==> src/rtl/conv_frame_ctrl_if.sv <==
// conv_frame_ctrl_if
//   Bundles the frame sequencer's two side buses: the image RAM read port and
//   the conv engine pixel stream.
//   master : sequencer side (drives RAM read strobe/address and conv inputs)
//   slave  : RAM + conv side (returns RAM data and conv result)
//   Signals:
//     mem_rd_en    RAM read strobe
//     mem_addr     RAM read address
//     mem_rd_data  RAM data, valid one cycle after mem_rd_en
//     conv_reset   clears conv line buffers
//     conv_pxl_in  pixel into conv
//     conv_pxl_out conv result
interface conv_frame_ctrl_if #(
  parameter int ADDR_W = 16
);
  logic              mem_rd_en;
  logic [ADDR_W-1:0] mem_addr;
  logic [7:0]        mem_rd_data;
  logic              conv_reset;
  logic [7:0]        conv_pxl_in;
  logic [7:0]        conv_pxl_out;

  modport master (
    output mem_rd_en, mem_addr, conv_reset, conv_pxl_in,
    input  mem_rd_data, conv_pxl_out
  );

  modport slave (
    input  mem_rd_en, mem_addr, conv_reset, conv_pxl_in,
    output mem_rd_data, conv_pxl_out
  );
endinterface

==> src/rtl/conv_frame_ctrl.sv <==
// conv_frame_ctrl
//   Frame sequencer for the streaming conv datapath. Reads one DIM x DIM 8-bit
//   image from sync RAM in raster order, feeds conv one pixel per cycle and
//   tags the conv output with valid/row/col where a full KxK window exists.
//   Ports:
//     clk_i, reset_i  clock / synchronous active-high reset
//     start_i         begin a frame (sampled only in IDLE)
//     frame_base_i    RAM address of pixel (0,0), latched on accepted start
//     busy_o          accepted start .. done cycle inclusive
//     done_o          one-cycle frame-complete pulse
//     out_valid_o     out_data_o is a full-window result
//     out_data_o      conv result when valid, else 0
//     out_row_o/col_o output window position 0..DIM-K
//     bus             RAM read port + conv stream (master modport)
//
//   state  | meaning
//   IDLE   | waiting for start
//   CLR    | one cycle of conv_reset before streaming
//   STREAM | DIM*DIM cycles, one RAM read per cycle
//   DRAIN  | 2+CONV_LAT cycles, read/conv pipeline empties
//   DONE   | one-cycle done pulse
module conv_frame_ctrl #(
  parameter int DIM      = 28,
  parameter int K        = 5,
  parameter int CONV_LAT = 1,
  parameter int ADDR_W   = 16
) (
  input  logic              clk_i,
  input  logic              reset_i,
  input  logic              start_i,
  input  logic [ADDR_W-1:0] frame_base_i,
  output logic              busy_o,
  output logic              done_o,
  output logic              out_valid_o,
  output logic [7:0]        out_data_o,
  output logic [7:0]        out_row_o,
  output logic [7:0]        out_col_o,
  conv_frame_ctrl_if.master bus
);
  localparam int NPIX    = DIM * DIM;
  localparam int TAG_D   = 2 + CONV_LAT;
  localparam int DRAIN_N = 2 + CONV_LAT;
  localparam int CNT_W   = $clog2(NPIX);

  typedef enum logic [2:0] {S_IDLE, S_CLR, S_STREAM, S_DRAIN, S_DONE} state_t;

  typedef struct packed {
    logic       ok;
    logic [7:0] row;
    logic [7:0] col;
  } tag_t;

  state_t            state_q, state_d;
  logic [CNT_W-1:0]  cnt_q, cnt_d;
  logic [7:0]        row_q, row_d;
  logic [7:0]        col_q, col_d;
  logic [ADDR_W-1:0] addr_q, addr_d;
  logic              conv_reset_q;
  logic              rdv_q;
  logic [7:0]        pxl_q;
  tag_t              tag_q [TAG_D];
  tag_t              tag_in;

  always_comb begin
    state_d = state_q;
    cnt_d   = cnt_q;
    row_d   = row_q;
    col_d   = col_q;
    addr_d  = addr_q;
    case (state_q)
      S_IDLE: begin
        if (start_i) begin
          state_d = S_CLR;
          addr_d  = frame_base_i;
        end
      end
      S_CLR: begin
        state_d = S_STREAM;
        cnt_d   = CNT_W'(NPIX - 1);
        row_d   = '0;
        col_d   = '0;
      end
      S_STREAM: begin
        addr_d = addr_q + 1'b1;
        if (col_q == 8'(DIM - 1)) begin
          col_d = '0;
          row_d = row_q + 8'd1;
        end else begin
          col_d = col_q + 8'd1;
        end
        // cnt_q holds pixels remaining minus one; terminal count ends the stream
        if (cnt_q == '0) begin
          state_d = S_DRAIN;
          cnt_d   = CNT_W'(DRAIN_N - 1);
        end else begin
          cnt_d = cnt_q - 1'b1;
        end
      end
      S_DRAIN: begin
        if (cnt_q == '0) state_d = S_DONE;
        else             cnt_d   = cnt_q - 1'b1;
      end
      S_DONE:  state_d = S_IDLE;
      default: state_d = S_IDLE;
    endcase
  end

  // Tag for the pixel being read this cycle; it rides the shift register so
  // it lines up with the conv result TAG_D cycles later.
  always_comb begin
    tag_in = '0;
    if (state_q == S_STREAM && row_q >= 8'(K - 1) && col_q >= 8'(K - 1)) begin
      tag_in.ok  = 1'b1;
      tag_in.row = row_q - 8'(K - 1);
      tag_in.col = col_q - 8'(K - 1);
    end
  end

  always_ff @(posedge clk_i) begin
    if (reset_i) begin
      state_q      <= S_IDLE;
      cnt_q        <= '0;
      row_q        <= '0;
      col_q        <= '0;
      addr_q       <= '0;
      conv_reset_q <= 1'b1;
      rdv_q        <= 1'b0;
      pxl_q        <= '0;
      for (int i = 0; i < TAG_D; i++) tag_q[i] <= '0;
    end else begin
      state_q      <= state_d;
      cnt_q        <= cnt_d;
      row_q        <= row_d;
      col_q        <= col_d;
      addr_q       <= addr_d;
      conv_reset_q <= (state_d == S_CLR);
      rdv_q        <= (state_q == S_STREAM);
      // zero outside fed cycles so conv never sees stale RAM data
      pxl_q        <= rdv_q ? bus.mem_rd_data : 8'd0;
      tag_q[0]     <= tag_in;
      for (int i = 1; i < TAG_D; i++) tag_q[i] <= tag_q[i-1];
    end
  end

  assign busy_o          = (state_q != S_IDLE);
  assign done_o          = (state_q == S_DONE);
  assign bus.mem_rd_en   = (state_q == S_STREAM);
  assign bus.mem_addr    = addr_q;
  assign bus.conv_reset  = conv_reset_q;
  assign bus.conv_pxl_in = pxl_q;
  assign out_valid_o     = tag_q[TAG_D-1].ok;
  assign out_row_o       = tag_q[TAG_D-1].row;
  assign out_col_o       = tag_q[TAG_D-1].col;
  assign out_data_o      = tag_q[TAG_D-1].ok ? bus.conv_pxl_out : 8'd0;
endmodule

==> src/flat_wrapper.sv <==
// flat-port wrapper written by rule: the top's interface ports become plain ports
module conv_frame_ctrl_flat 
#(
  parameter int DIM      = 28,
  parameter int K        = 5,
  parameter int CONV_LAT = 1,
  parameter int ADDR_W   = 16
)
  (clk_i, reset_i, start_i, frame_base_i, busy_o, done_o, out_valid_o, out_data_o, out_row_o, out_col_o, bus_mem_rd_en, bus_mem_addr, bus_conv_reset, bus_conv_pxl_in, bus_mem_rd_data, bus_conv_pxl_out);
  conv_frame_ctrl_if #(.ADDR_W(ADDR_W)) bus_i ();
  input  logic clk_i;
  input  logic reset_i;
  input  logic start_i;
  input  logic [ADDR_W-1:0] frame_base_i;
  output logic busy_o;
  output logic done_o;
  output logic out_valid_o;
  output logic [7:0] out_data_o;
  output logic [7:0] out_row_o;
  output logic [7:0] out_col_o;
  output wire logic [$bits(bus_i.mem_rd_en)-1:0] bus_mem_rd_en;
  output wire logic [$bits(bus_i.mem_addr)-1:0] bus_mem_addr;
  output wire logic [$bits(bus_i.conv_reset)-1:0] bus_conv_reset;
  output wire logic [$bits(bus_i.conv_pxl_in)-1:0] bus_conv_pxl_in;
  input wire logic [$bits(bus_i.mem_rd_data)-1:0] bus_mem_rd_data;
  input wire logic [$bits(bus_i.conv_pxl_out)-1:0] bus_conv_pxl_out;
  assign bus_mem_rd_en = bus_i.mem_rd_en;
  assign bus_mem_addr = bus_i.mem_addr;
  assign bus_conv_reset = bus_i.conv_reset;
  assign bus_conv_pxl_in = bus_i.conv_pxl_in;
  assign bus_i.mem_rd_data = bus_mem_rd_data;
  assign bus_i.conv_pxl_out = bus_conv_pxl_out;
  conv_frame_ctrl #(.DIM(DIM), .K(K), .CONV_LAT(CONV_LAT), .ADDR_W(ADDR_W)) u_core (.clk_i(clk_i), .reset_i(reset_i), .start_i(start_i), .frame_base_i(frame_base_i), .busy_o(busy_o), .done_o(done_o), .out_valid_o(out_valid_o), .out_data_o(out_data_o), .out_row_o(out_row_o), .out_col_o(out_col_o), .bus(bus_i));
endmodule
==> config.mk <==
export PLATFORM = ihp-sg13g2
export DESIGN_NAME = conv_frame_ctrl_flat
export DESIGN_NICKNAME = d
export VERILOG_FILES = /design/src/rtl/conv_frame_ctrl_if.sv /design/src/rtl/conv_frame_ctrl.sv /design/src/flat_wrapper.sv
export SDC_FILE = /design/constraint.sdc
export NUM_CORES = 1
export LEC_CHECK = 0
export BUFFER_PORTS_ARGS = -buffer_cell sg13g2_buf_2
export CAP_MARGIN = 20
export CELL_PAD_IN_SITES_DETAIL_PLACEMENT = 1
export CELL_PAD_IN_SITES_GLOBAL_PLACEMENT = 1
export CORE_UTILIZATION = 45
export DETAILED_ROUTE_END_ITERATION = 16
export GPL_TIMING_DRIVEN = 0
export PLACE_DENSITY = 0.93
export REMOVE_ABC_BUFFERS = 1
export SYNTH_ARGS = -nofsm -noshare
export SYNTH_HDL_FRONTEND = slang
export SYNTH_SLANG_ARGS = --single-unit
export TNS_END_PERCENT = 5
==> constraint.sdc <==
create_clock -name clk_i -period 1.6 [get_ports clk_i]
set_input_delay 0.16 -clock clk_i [delete_from_list [all_inputs] [get_ports clk_i]]
set_output_delay 0.16 -clock clk_i [all_outputs]
set_load 0.03 [all_outputs]
==> impl_metrics.py, run 1 <==
metrics = {
    "run_status": {
        "status": "finished, violations left",
        "violations": "fanout limit",
    },
    "run": {
        "drv_cap": 0,
    },
    "pwr": {
        "ir_worst_vdd_uv": 9530,
        "finalPower_mw": 5.89,
        "power.leakage_nw": 478,
        "power_density_nw_per_um2": 543,
    },
    "setup_path": {
        "timing_worst_setup_path_type": "reg -> reg",
        "startpoint_type": "register",
        "worstPathArrival_ns": 1.69,
        "crit_fanout": 8,
        "required_ns": 1.80,
        "slowest_delay_ns": 0.37,
        "end_kind": "register",
        "crit_chain": "buf_1 -> xnor2_1 -> nor4_1 -> nand3_1 -> xor2_1 -> nor2_1",
        "r2r_slack_ns": 0.11,
        "crit_path_top_delay_cell": "nor4_1",
    },
    "cells_and_area": {
        "most-common-layout-cells": "dfrbpq_1, tiehi, buf_2",
        "num-fill-cells": 1262,
        "area_delta_synth_final_pct": 25.5,
        "seq_area_um2": 5190,
        "multi_input_area_um2": 3050,
        "num_antenna_cells": 0,
        "finalNonFillerCells": 707,
        "drive_gt1_share_pct": 17.1,
        "nNetsFinal": 738,
        "fin_util_pct": 57.7,
    },
    "sta": {
        "tns_ns": 0,
        "holdWs_ns": 0.0404,
        "tightest_slew_ns": 0.380,
        "rsz0062_at_grt": "false",
        "setup_viol": 0,
        "fin_worst_skew_ns": 0.00366,
        "fmax_mhz": 673,
        "hold_viol": 0,
        "fin_crit_ns": 1.49,
        "period_share_pct": 92.8,
        "relSlewSlack_pct": 84.8,
        "timing.final.max_slew_violations": 0,
        "drv_fanout": 1,
    },
    "floorplan": {
        "fp-row-count": 36,
        "core_um2": 18800,
        "ioPinCount": 88,
        "taps": 0,
        "dieWidth_um": 174,
        "dieArea_um2": 30100,
        "die_y_um": 174,
        "start_util_pct": 46.0,
    },
    "cts": {
        "numCtsBuffers": 17,
        "tritoncts": "done",
        "clk_pin_slew_worst_paths_ns": 0.04,
        "clk_path_buf_depth": 2,
        "cts_sinks": 106,
        "cts-root-buf": "buf_4",
        "htreeDepth": 4,
        "clk_latency_ns": 0.34,
    },
    "synthesis": {
        "yosysWarningCount": 2,
        "synth_compound_area_share_pct": 9.94,
        "synth_cells": 481,
        "syn_avg_cell_area_um2": 18.0,
        "ys_ff_latch": 106,
        "synth-xor-area-share_pct": 2.69,
        "mappedNetlistArea_um2": 8650,
        "ys_types": 32,
        "synth-simple-area-share_pct": 21.7,
        "synth_comb_area_leader": "simple AND/OR/NAND/NOR gates",
        "synth.area.mux_share_pct": 0.629,
        "yosysSeqAreaShare_pct": 60.1,
    },
    "worst_hold_path": {
        "hold_path_class": "in -> reg",
    },
    "place": {
        "io_buffers": 87,
        "gp_congestion": 0.564,
        "dp.cells": 665,
        "dp.final_hpwl_mm": 13.0,
    },
    "global_routing": {
        "grt_pass1_vias": 4013,
        "grt_max_degree": 17,
        "antenna_found_initial": 0,
        "overflow": 0,
        "grt_pass1_wl_mm": 27.1,
        "gr-usage-all-layers_pct": 7.78,
    },
    "drt": {
        "initialDrtViolationCount": 192,
        "wl_metal4_um": 546,
        "wl_metal2_mm": 9.99,
        "drt-pass1-iter-count": 4,
        "dr_total_vias": 3841,
        "drt-total-wl_mm": 17.2,
        "viasPerCell": 5.43,
        "wl_per_cell_um": 24.4,
        "post-route-drc-count": 0,
        "drtAntennaViolNets": 0,
        "wl_metal3_mm": 6.70,
    },
}
-- where the power goes --
part | internal [mW] | switching [mW] | total, mW
clock | 0.766 | 0.616 | 1.38
combinational | 0.263 | 0.449 | 0.712
sequential | 3.72 | 0.0733 | 3.80
-- area by class of cell --
cell class / count / share of cell area [%]
timing repair buffer: 136 / 11.9
clock inverter: 6 / 0.301
clock buffer: 17 / 3.61
multi-input combinational: 314 / 28.1
tie: 106 / 7.09
sequential: 106 / 47.9
inverter: 22 / 1.12
-- layer usage --
metal | track usage, % | part of all wire, %
Metal4 | 0 | 3.2
Metal2 | 21.7 | 58
Metal3 | 10.7 | 39
Metal5 | 0 | 0
-- worst max-delay path: cells and delay by family, from the launching register on --
| kind | cells | cell delay [ns] |
|---|---|---|
| xor gates and xnor gates | 2 | 0.31 |
| buffers and inverters | 1 | 0.20 |
| DFF | 1 | 0.21 |
| and+or+nand+nor | 3 | 0.63 |
-- kinds of logic after synthesis --
group | after synthesis
AO/OA/AOI/OAI | 86
XOR/XNOR | 16
flip-flops | 106
buffers and inverters | 60
other | 1
multiplexers | 3
AND/OR/NAND/NOR | 209
-- flip-flops by register name (all words and copies together), names as in the netlist --
name and flops:
u_core.col_q 8, u_core.state_q 3, u_core.bus.conv_reset 1, u_core.bus.mem_addr 16
u_core.tag_q 51, u_core.bus.conv_pxl_in 8, u_core.row_q 8, u_core.cnt_q 10
u_core.rdv_q 1
-- path summary, 6_finish.rpt --
kind / startpoint / to / cells past startpoint
setup / recovery: u_core.state_q[0] / u_core.col_q[7] / 6
hold / removal: frame_base_i[12] / u_core.bus.mem_addr[12] / 3
setup reg to reg: u_core.state_q[0] / u_core.col_q[7] / 6
hold reg to reg: u_core.tag_q[0][8] / u_core.tag_q[0][25] / 1
-- per-stage QoR --
stage / cell area [um2] / worst slack, ns
final: 10900 / 0.115
after global routing: 10900 / 0.00923
after CTS: 10700 / 0.0199
after detailed placement: 10100 / -0.184
after global placement: 9890 / -0.604
after floorplan: 9100 / -0.0459
-- cell usage after synthesis --
cell        n  area [um2]
a21o_1     10         127
mux2_1      3        54.4
buf_2       4        36.3
nor2b_1    37         336
buf_4       1        14.5
or3_1       9         114
a221oi_1    6        87.1
nor2b_2     1        12.7
nand3_1    15         136
o21ai_1    28         254
and3_1      2        25.4
a22oi_1     6        65.1
xor2_1      6        87.1
or4_1       1        14.5
buf_8       1        23.6
or2_1       5        45.4
a21oi_1    36         327
inv_1      22         120
nand3b_1    1        12.7
and4_1      2        29.0
and2_1     29         263
tiehi       1        7.26
nand2b_1    8        72.6
dfrbpq_1  106        5190
nand2_1    27         196
nor2_1     40         290
nor4_1     10         109
nor4_2      1        21.8
nand4_1     3        32.7
buf_1      32         232
xnor2_1    10         145
nor3_1     18         163
-- timing repair --
item                       in CTS  in global routing
setup endpoints to repair      22                 17
setup buffers                   1                  6
gates resized for setup        10                  8
pin swaps                       1                  1
hold buffers                   10                  2
hold endpoints to repair       10                  2
Power figures use the tool's default switching activity.
==> inputs of run 2 (changes only) <==
- clock period: 1.6 -> 1.61 ns (I/O delays scaled with it)
==> impl_metrics.py, run 2 (synthesis results as in run 1) <==
metrics = {
    "global_routing": {
        "gr-usage-all-layers_pct": 7.78,
        "grt_pass1_wl_mm": 27.2,
        "grt_pass1_vias": 4019,
        "grt_max_degree": 17,
        "antenna_found_initial": 0,
        "overflow": 0,
    },
    "cells_and_area": {
        "drive_gt1_share_pct": 16.6,
        "num_antenna_cells": 0,
        "area_delta_synth_final_pct": 25.0,
        "most-common-layout-cells": "tiehi, dfrbpq_1, buf_2",
        "largest_reg_flops": 51,
        "seq_area_um2": 5190,
        "num-fill-cells": 1270,
        "multi_input_area_um2": 3050,
        "nNetsFinal": 737,
        "largest_register": "u_core.tag_q",
        "final_common_cell": "tiehi",
    },
    "setup_path": {
        "crit_chain": "nor2b_2 -> nand2_1 -> buf_2 -> inv_1 -> buf_2 -> buf_4 -> buf_2",
        "timing_worst_setup_path_type": "reg -> out",
        "crit_fanout": 8,
        "path_delay_family": "buffers and inverters",
        "startpoint_type": "register",
        "required_ns": 1.45,
        "crit_path_top_delay_cell": "dfrbpq_1",
        "worstPathArrival_ns": 1.38,
        "end_kind": "output port",
        "crit_buf_inv": 5,
        "cpMostUsedCell": "buf_2",
        "slowest_delay_ns": 0.20,
    },
    "floorplan": {
        "start_util_pct": 46.0,
        "fp-row-count": 36,
        "ioPinCount": 88,
        "dieArea_um2": 30100,
        "die_y_um": 174,
        "taps": 0,
        "core_um2": 18800,
        "dieWidth_um": 174,
    },
    "run_status": {
        "status": "finished, violations left",
        "violations": "fanout limit",
    },
    "sta": {
        "timing.final.max_slew_violations": 0,
        "period_share_pct": 95.9,
        "setup_viol": 0,
        "hold_viol": 0,
        "tightest_slew_ns": 0.359,
        "relSlewSlack_pct": 85.7,
        "tns_ns": 0,
        "fmax_mhz": 647,
        "drv_fanout": 1,
        "fin_crit_ns": 1.54,
        "fin_worst_skew_ns": 0.00367,
    },
    "cts": {
        "cts-root-buf": "buf_4",
        "clk_path_buf_depth": 2,
        "htreeDepth": 4,
        "tritoncts": "done",
        "numCtsBuffers": 17,
        "cts_sinks": 106,
        "clk_latency_ns": 0.34,
        "clk_pin_slew_worst_paths_ns": 0.04,
    },
    "drt": {
        "wl_per_cell_um": 24.1,
        "initialDrtViolationCount": 220,
        "drt-total-wl_mm": 17.0,
        "dr_total_vias": 3833,
        "viasPerCell": 5.43,
        "drtAntennaViolNets": 0,
        "drt-pass1-iter-count": 4,
        "post-route-drc-count": 0,
    },
    "pwr": {
        "ir_worst_vdd_uv": 9470,
        "finalPower_mw": 5.84,
        "power.leakage_nw": 478,
        "power_density_nw_per_um2": 541,
    },
    "run": {
        "drv_cap": 0,
    },
    "place": {
        "gp_congestion": 0.564,
        "io_buffers": 87,
        "dp.final_hpwl_mm": 13.0,
    },
    "worst_hold_path": {
        "hold_path_class": "in -> reg",
    },
}
-- run 2: path summary, 6_finish.rpt --
path | slack (ns) | start | to | depth (start not counted)
min | 0.03 | frame_base_i[7] | u_core.bus.mem_addr[7] | 3
max | 0.07 | u_core.state_q[1] | bus_mem_rd_en | 7
min reg2reg | 0.26 | u_core.tag_q[0][25] | u_core.tag_q[0][42] | 1
max reg2reg | 0.15 | u_core.cnt_q[3] | u_core.cnt_q[2] | 6
-- run 2: what timing repair did --
item	CTS	global route
hold endpoints to repair	10	1
pin swaps	1	1
endpoints found under the setup margin	19	25
cloned	0	0
gates resized for setup	8	4
setup buffers	1	7
hold buffers	10	1
-- run 2: final cells by class --
| class | count | area share [%] |
|---|---|---|
| tie | 106 | 7.12 |
| clock buffer | 17 | 3.63 |
| inverter | 22 | 1.12 |
| multi-input combinational | 314 | 28.2 |
| sequential | 106 | 48.1 |
| clock inverter | 6 | 0.302 |
| timing repair buffer | 135 | 11.6 |
-- run 2: metal layers --
metal   wire length [um]  up-vias  track usage [%]  part of all wire, %
Metal4               467        0                0                  2.7
Metal3              6720       81             10.8                   39
Metal5                 0        -                0                    0
Metal2              9840     1720             21.7                   58
Metal1                 -     2032                -                    -
-- run 2: stage by stage --
step | instances | cell area, um2 | hold WS (ns) | worst slack, ns | utilization [%]
3_5_place_dp | 665 | 10100 | 0.250 | -0.174 | 53.7
4_1_cts | 699 | 10700 | 0.00452 | -0.0158 | 57.0
2_1_floorplan | 548 | 9100 | 0.214 | -0.0359 | -
6_report | 706 | 10800 | 0.0255 | 0.0653 | 57.4
5_1_grt | 706 | 10800 | 0.000841 | -0.0287 | 57.4
3_3_place_gp | 635 | 9890 | 0.248 | -0.594 | 52.6
-- run 2: where the power goes --
| part | internal (mW) | switching [mW] | total (mW) |
|---|---|---|---|
| Sequential | 3.70 | 0.0727 | 3.77 |
| Clock | 0.761 | 0.611 | 1.37 |
| Combinational | 0.255 | 0.443 | 0.698 |
-- run 2: tightest hold or removal path: stages --
cell and delay (ns):
buf_2 0.06, nor2_1 0.07, nor4_1 0.04
==> inputs of run 3 (changes only) <==
- CORE_MARGIN: not set -> 20
- GPL_TIMING_DRIVEN: 0 -> not set
- PLACE_DENSITY: 0.93 -> not set
- PLACE_DENSITY_LB_ADDON: not set -> 0.1
==> impl_metrics.py, run 3 (synthesis results as in run 1) <==
metrics = {
    "run_status": {
        "status": "finished, violations left",
        "violations": "fanout limit",
    },
    "cells_and_area": {
        "largest_register": "u_core.tag_q",
        "largest_reg_flops": 51,
        "area_delta_synth_final_pct": 24.3,
        "most-common-layout-cells": "dfrbpq_1, tiehi, buf_2",
        "nNetsFinal": 736,
        "finalNonFillerCells": 705,
        "fin_area_um2": 10800,
        "num-fill-cells": 1206,
        "drive_gt1_share_pct": 15.3,
        "num_antenna_cells": 0,
        "fin_util_pct": 58.8,
    },
    "floorplan": {
        "dieArea_um2": 31900,
        "start_util_pct": 47.3,
        "die_y_um": 179,
        "dieWidth_um": 179,
        "core_um2": 18300,
        "taps": 0,
        "fp-row-count": 35,
        "ioPinCount": 88,
    },
    "setup_path": {
        "reg2reg_depth": 6,
        "worstReg2RegStart": "u_core.cnt_q[0]",
        "end_kind": "output port",
        "worstPathArrival_ns": 1.30,
        "required_ns": 1.45,
        "timing_worst_setup_path_type": "reg -> out",
        "crit_fanout": 8,
        "startpoint_type": "register",
        "timing.rr.end": "u_core.cnt_q[6]",
        "r2r_slack_ns": 0.19,
    },
    "run": {
        "drv_cap": 0,
    },
    "drt": {
        "drtAntennaViolNets": 0,
        "wl_metal2_mm": 9.45,
        "viasPerCell": 5.20,
        "wl_per_cell_um": 23.8,
        "dr_total_vias": 3665,
        "drt-pass1-iter-count": 4,
        "initialDrtViolationCount": 208,
        "wl_metal3_mm": 7.05,
        "post-route-drc-count": 0,
        "routed.top_layer": "Metal4",
        "wl_metal4_um": 255,
        "drt-total-wl_mm": 16.8,
    },
    "global_routing": {
        "grt_max_degree": 17,
        "antenna_found_initial": 0,
        "grt_pass1_vias": 3970,
        "overflow": 0,
        "grt_pass1_wl_mm": 26.5,
        "gr-usage-all-layers_pct": 7.26,
    },
    "sta": {
        "timing.final.max_slew_violations": 0,
        "fmax_mhz": 682,
        "drv_fanout": 1,
        "tightest_slew_ns": 0.332,
        "relSlewSlack_pct": 86.8,
        "holdWs_ns": 0.0130,
        "fin_crit_ns": 1.47,
        "period_share_pct": 91.0,
        "setup_viol": 0,
        "rsz0062_at_grt": "false",
        "tns_ns": 0,
        "setup_slack_ns": 0.145,
        "fin_worst_skew_ns": 0.00694,
        "hold_viol": 0,
    },
    "cts": {
        "cts-root-buf": "buf_4",
        "cts_sinks": 106,
        "tritoncts": "done",
        "postCtsSetupBuffers": 0,
        "numCtsBuffers": 17,
        "clk_latency_ns": 0.34,
        "clk_path_buf_depth": 2,
        "htreeDepth": 4,
        "clk_pin_slew_worst_paths_ns": 0.04,
    },
    "worst_hold_path": {
        "hold_start": "frame_base_i[5]",
        "min_path_cells": 3,
        "hold_path_class": "in -> reg",
        "min_to": "u_core.bus.mem_addr[5]",
    },
    "place": {
        "io_buffers": 87,
        "place_ws_ns": 0.218,
        "place_area_um2": 10200,
        "dp.final_hpwl_mm": 13.1,
        "dp.cells": 672,
        "gp_congestion": 0.540,
    },
    "pwr": {
        "power.leakage_nw": 457,
        "power_density_nw_per_um2": 541,
        "ir_worst_vdd_uv": 9670,
        "finalPower_mw": 5.82,
    },
}
[run 3: worst max path at each step]
stage,start,end,depth (start not counted),slack (ns)
after floorplan,u_core.state_q[1],u_core.col_q[2],6,-0.04
after global placement,u_core.cnt_q[0],u_core.cnt_q[7],6,0.26
after detailed placement,u_core.cnt_q[0],u_core.cnt_q[6],6,0.22
after CTS,u_core.state_q[0],bus_mem_rd_en,5,0.07
after global routing,u_core.state_q[0],bus_mem_rd_en,5,0.05
final,u_core.state_q[0],bus_mem_rd_en,5,0.14
[run 3: power by group]
group          switching [mW]  internal (mW)
Combinational           0.417          0.242
Sequential             0.0725           3.70
Clock                   0.630          0.761
[run 3: worst max-delay path: stages, from the launching register on]
cell	delay [ns]
dfrbpq_1	0.24
inv_1	0.17
nand2_1	0.11
inv_1	0.14
buf_2	0.16
buf_2	0.15
[run 3: final cells by class]
class	count	area [um2]	share of cell area, %
clock inverter	6	32.7	0.304
inverter	22	120	1.11
clock buffer	17	392	3.64
multi-input combinational	314	3020	28.1
tie	106	769	7.15
timing repair buffer	134	1220	11.4
sequential	106	5190	48.3
[run 3: what timing repair did]
item	CTS	global route
gates resized for setup	0	1
endpoints found under the hold margin	10	0
hold buffers	10	0
endpoints found under the setup margin	0	1
[run 3: metal layers]
| metal | up-vias | GRT usage [%] |
|---|---|---|
| Metal4 | 0 | 0 |
| Metal3 | 46 | 10.7 |
| Metal1 | 2029 | - |
| Metal5 | - | 0 |
| Metal2 | 1590 | 19.3 |
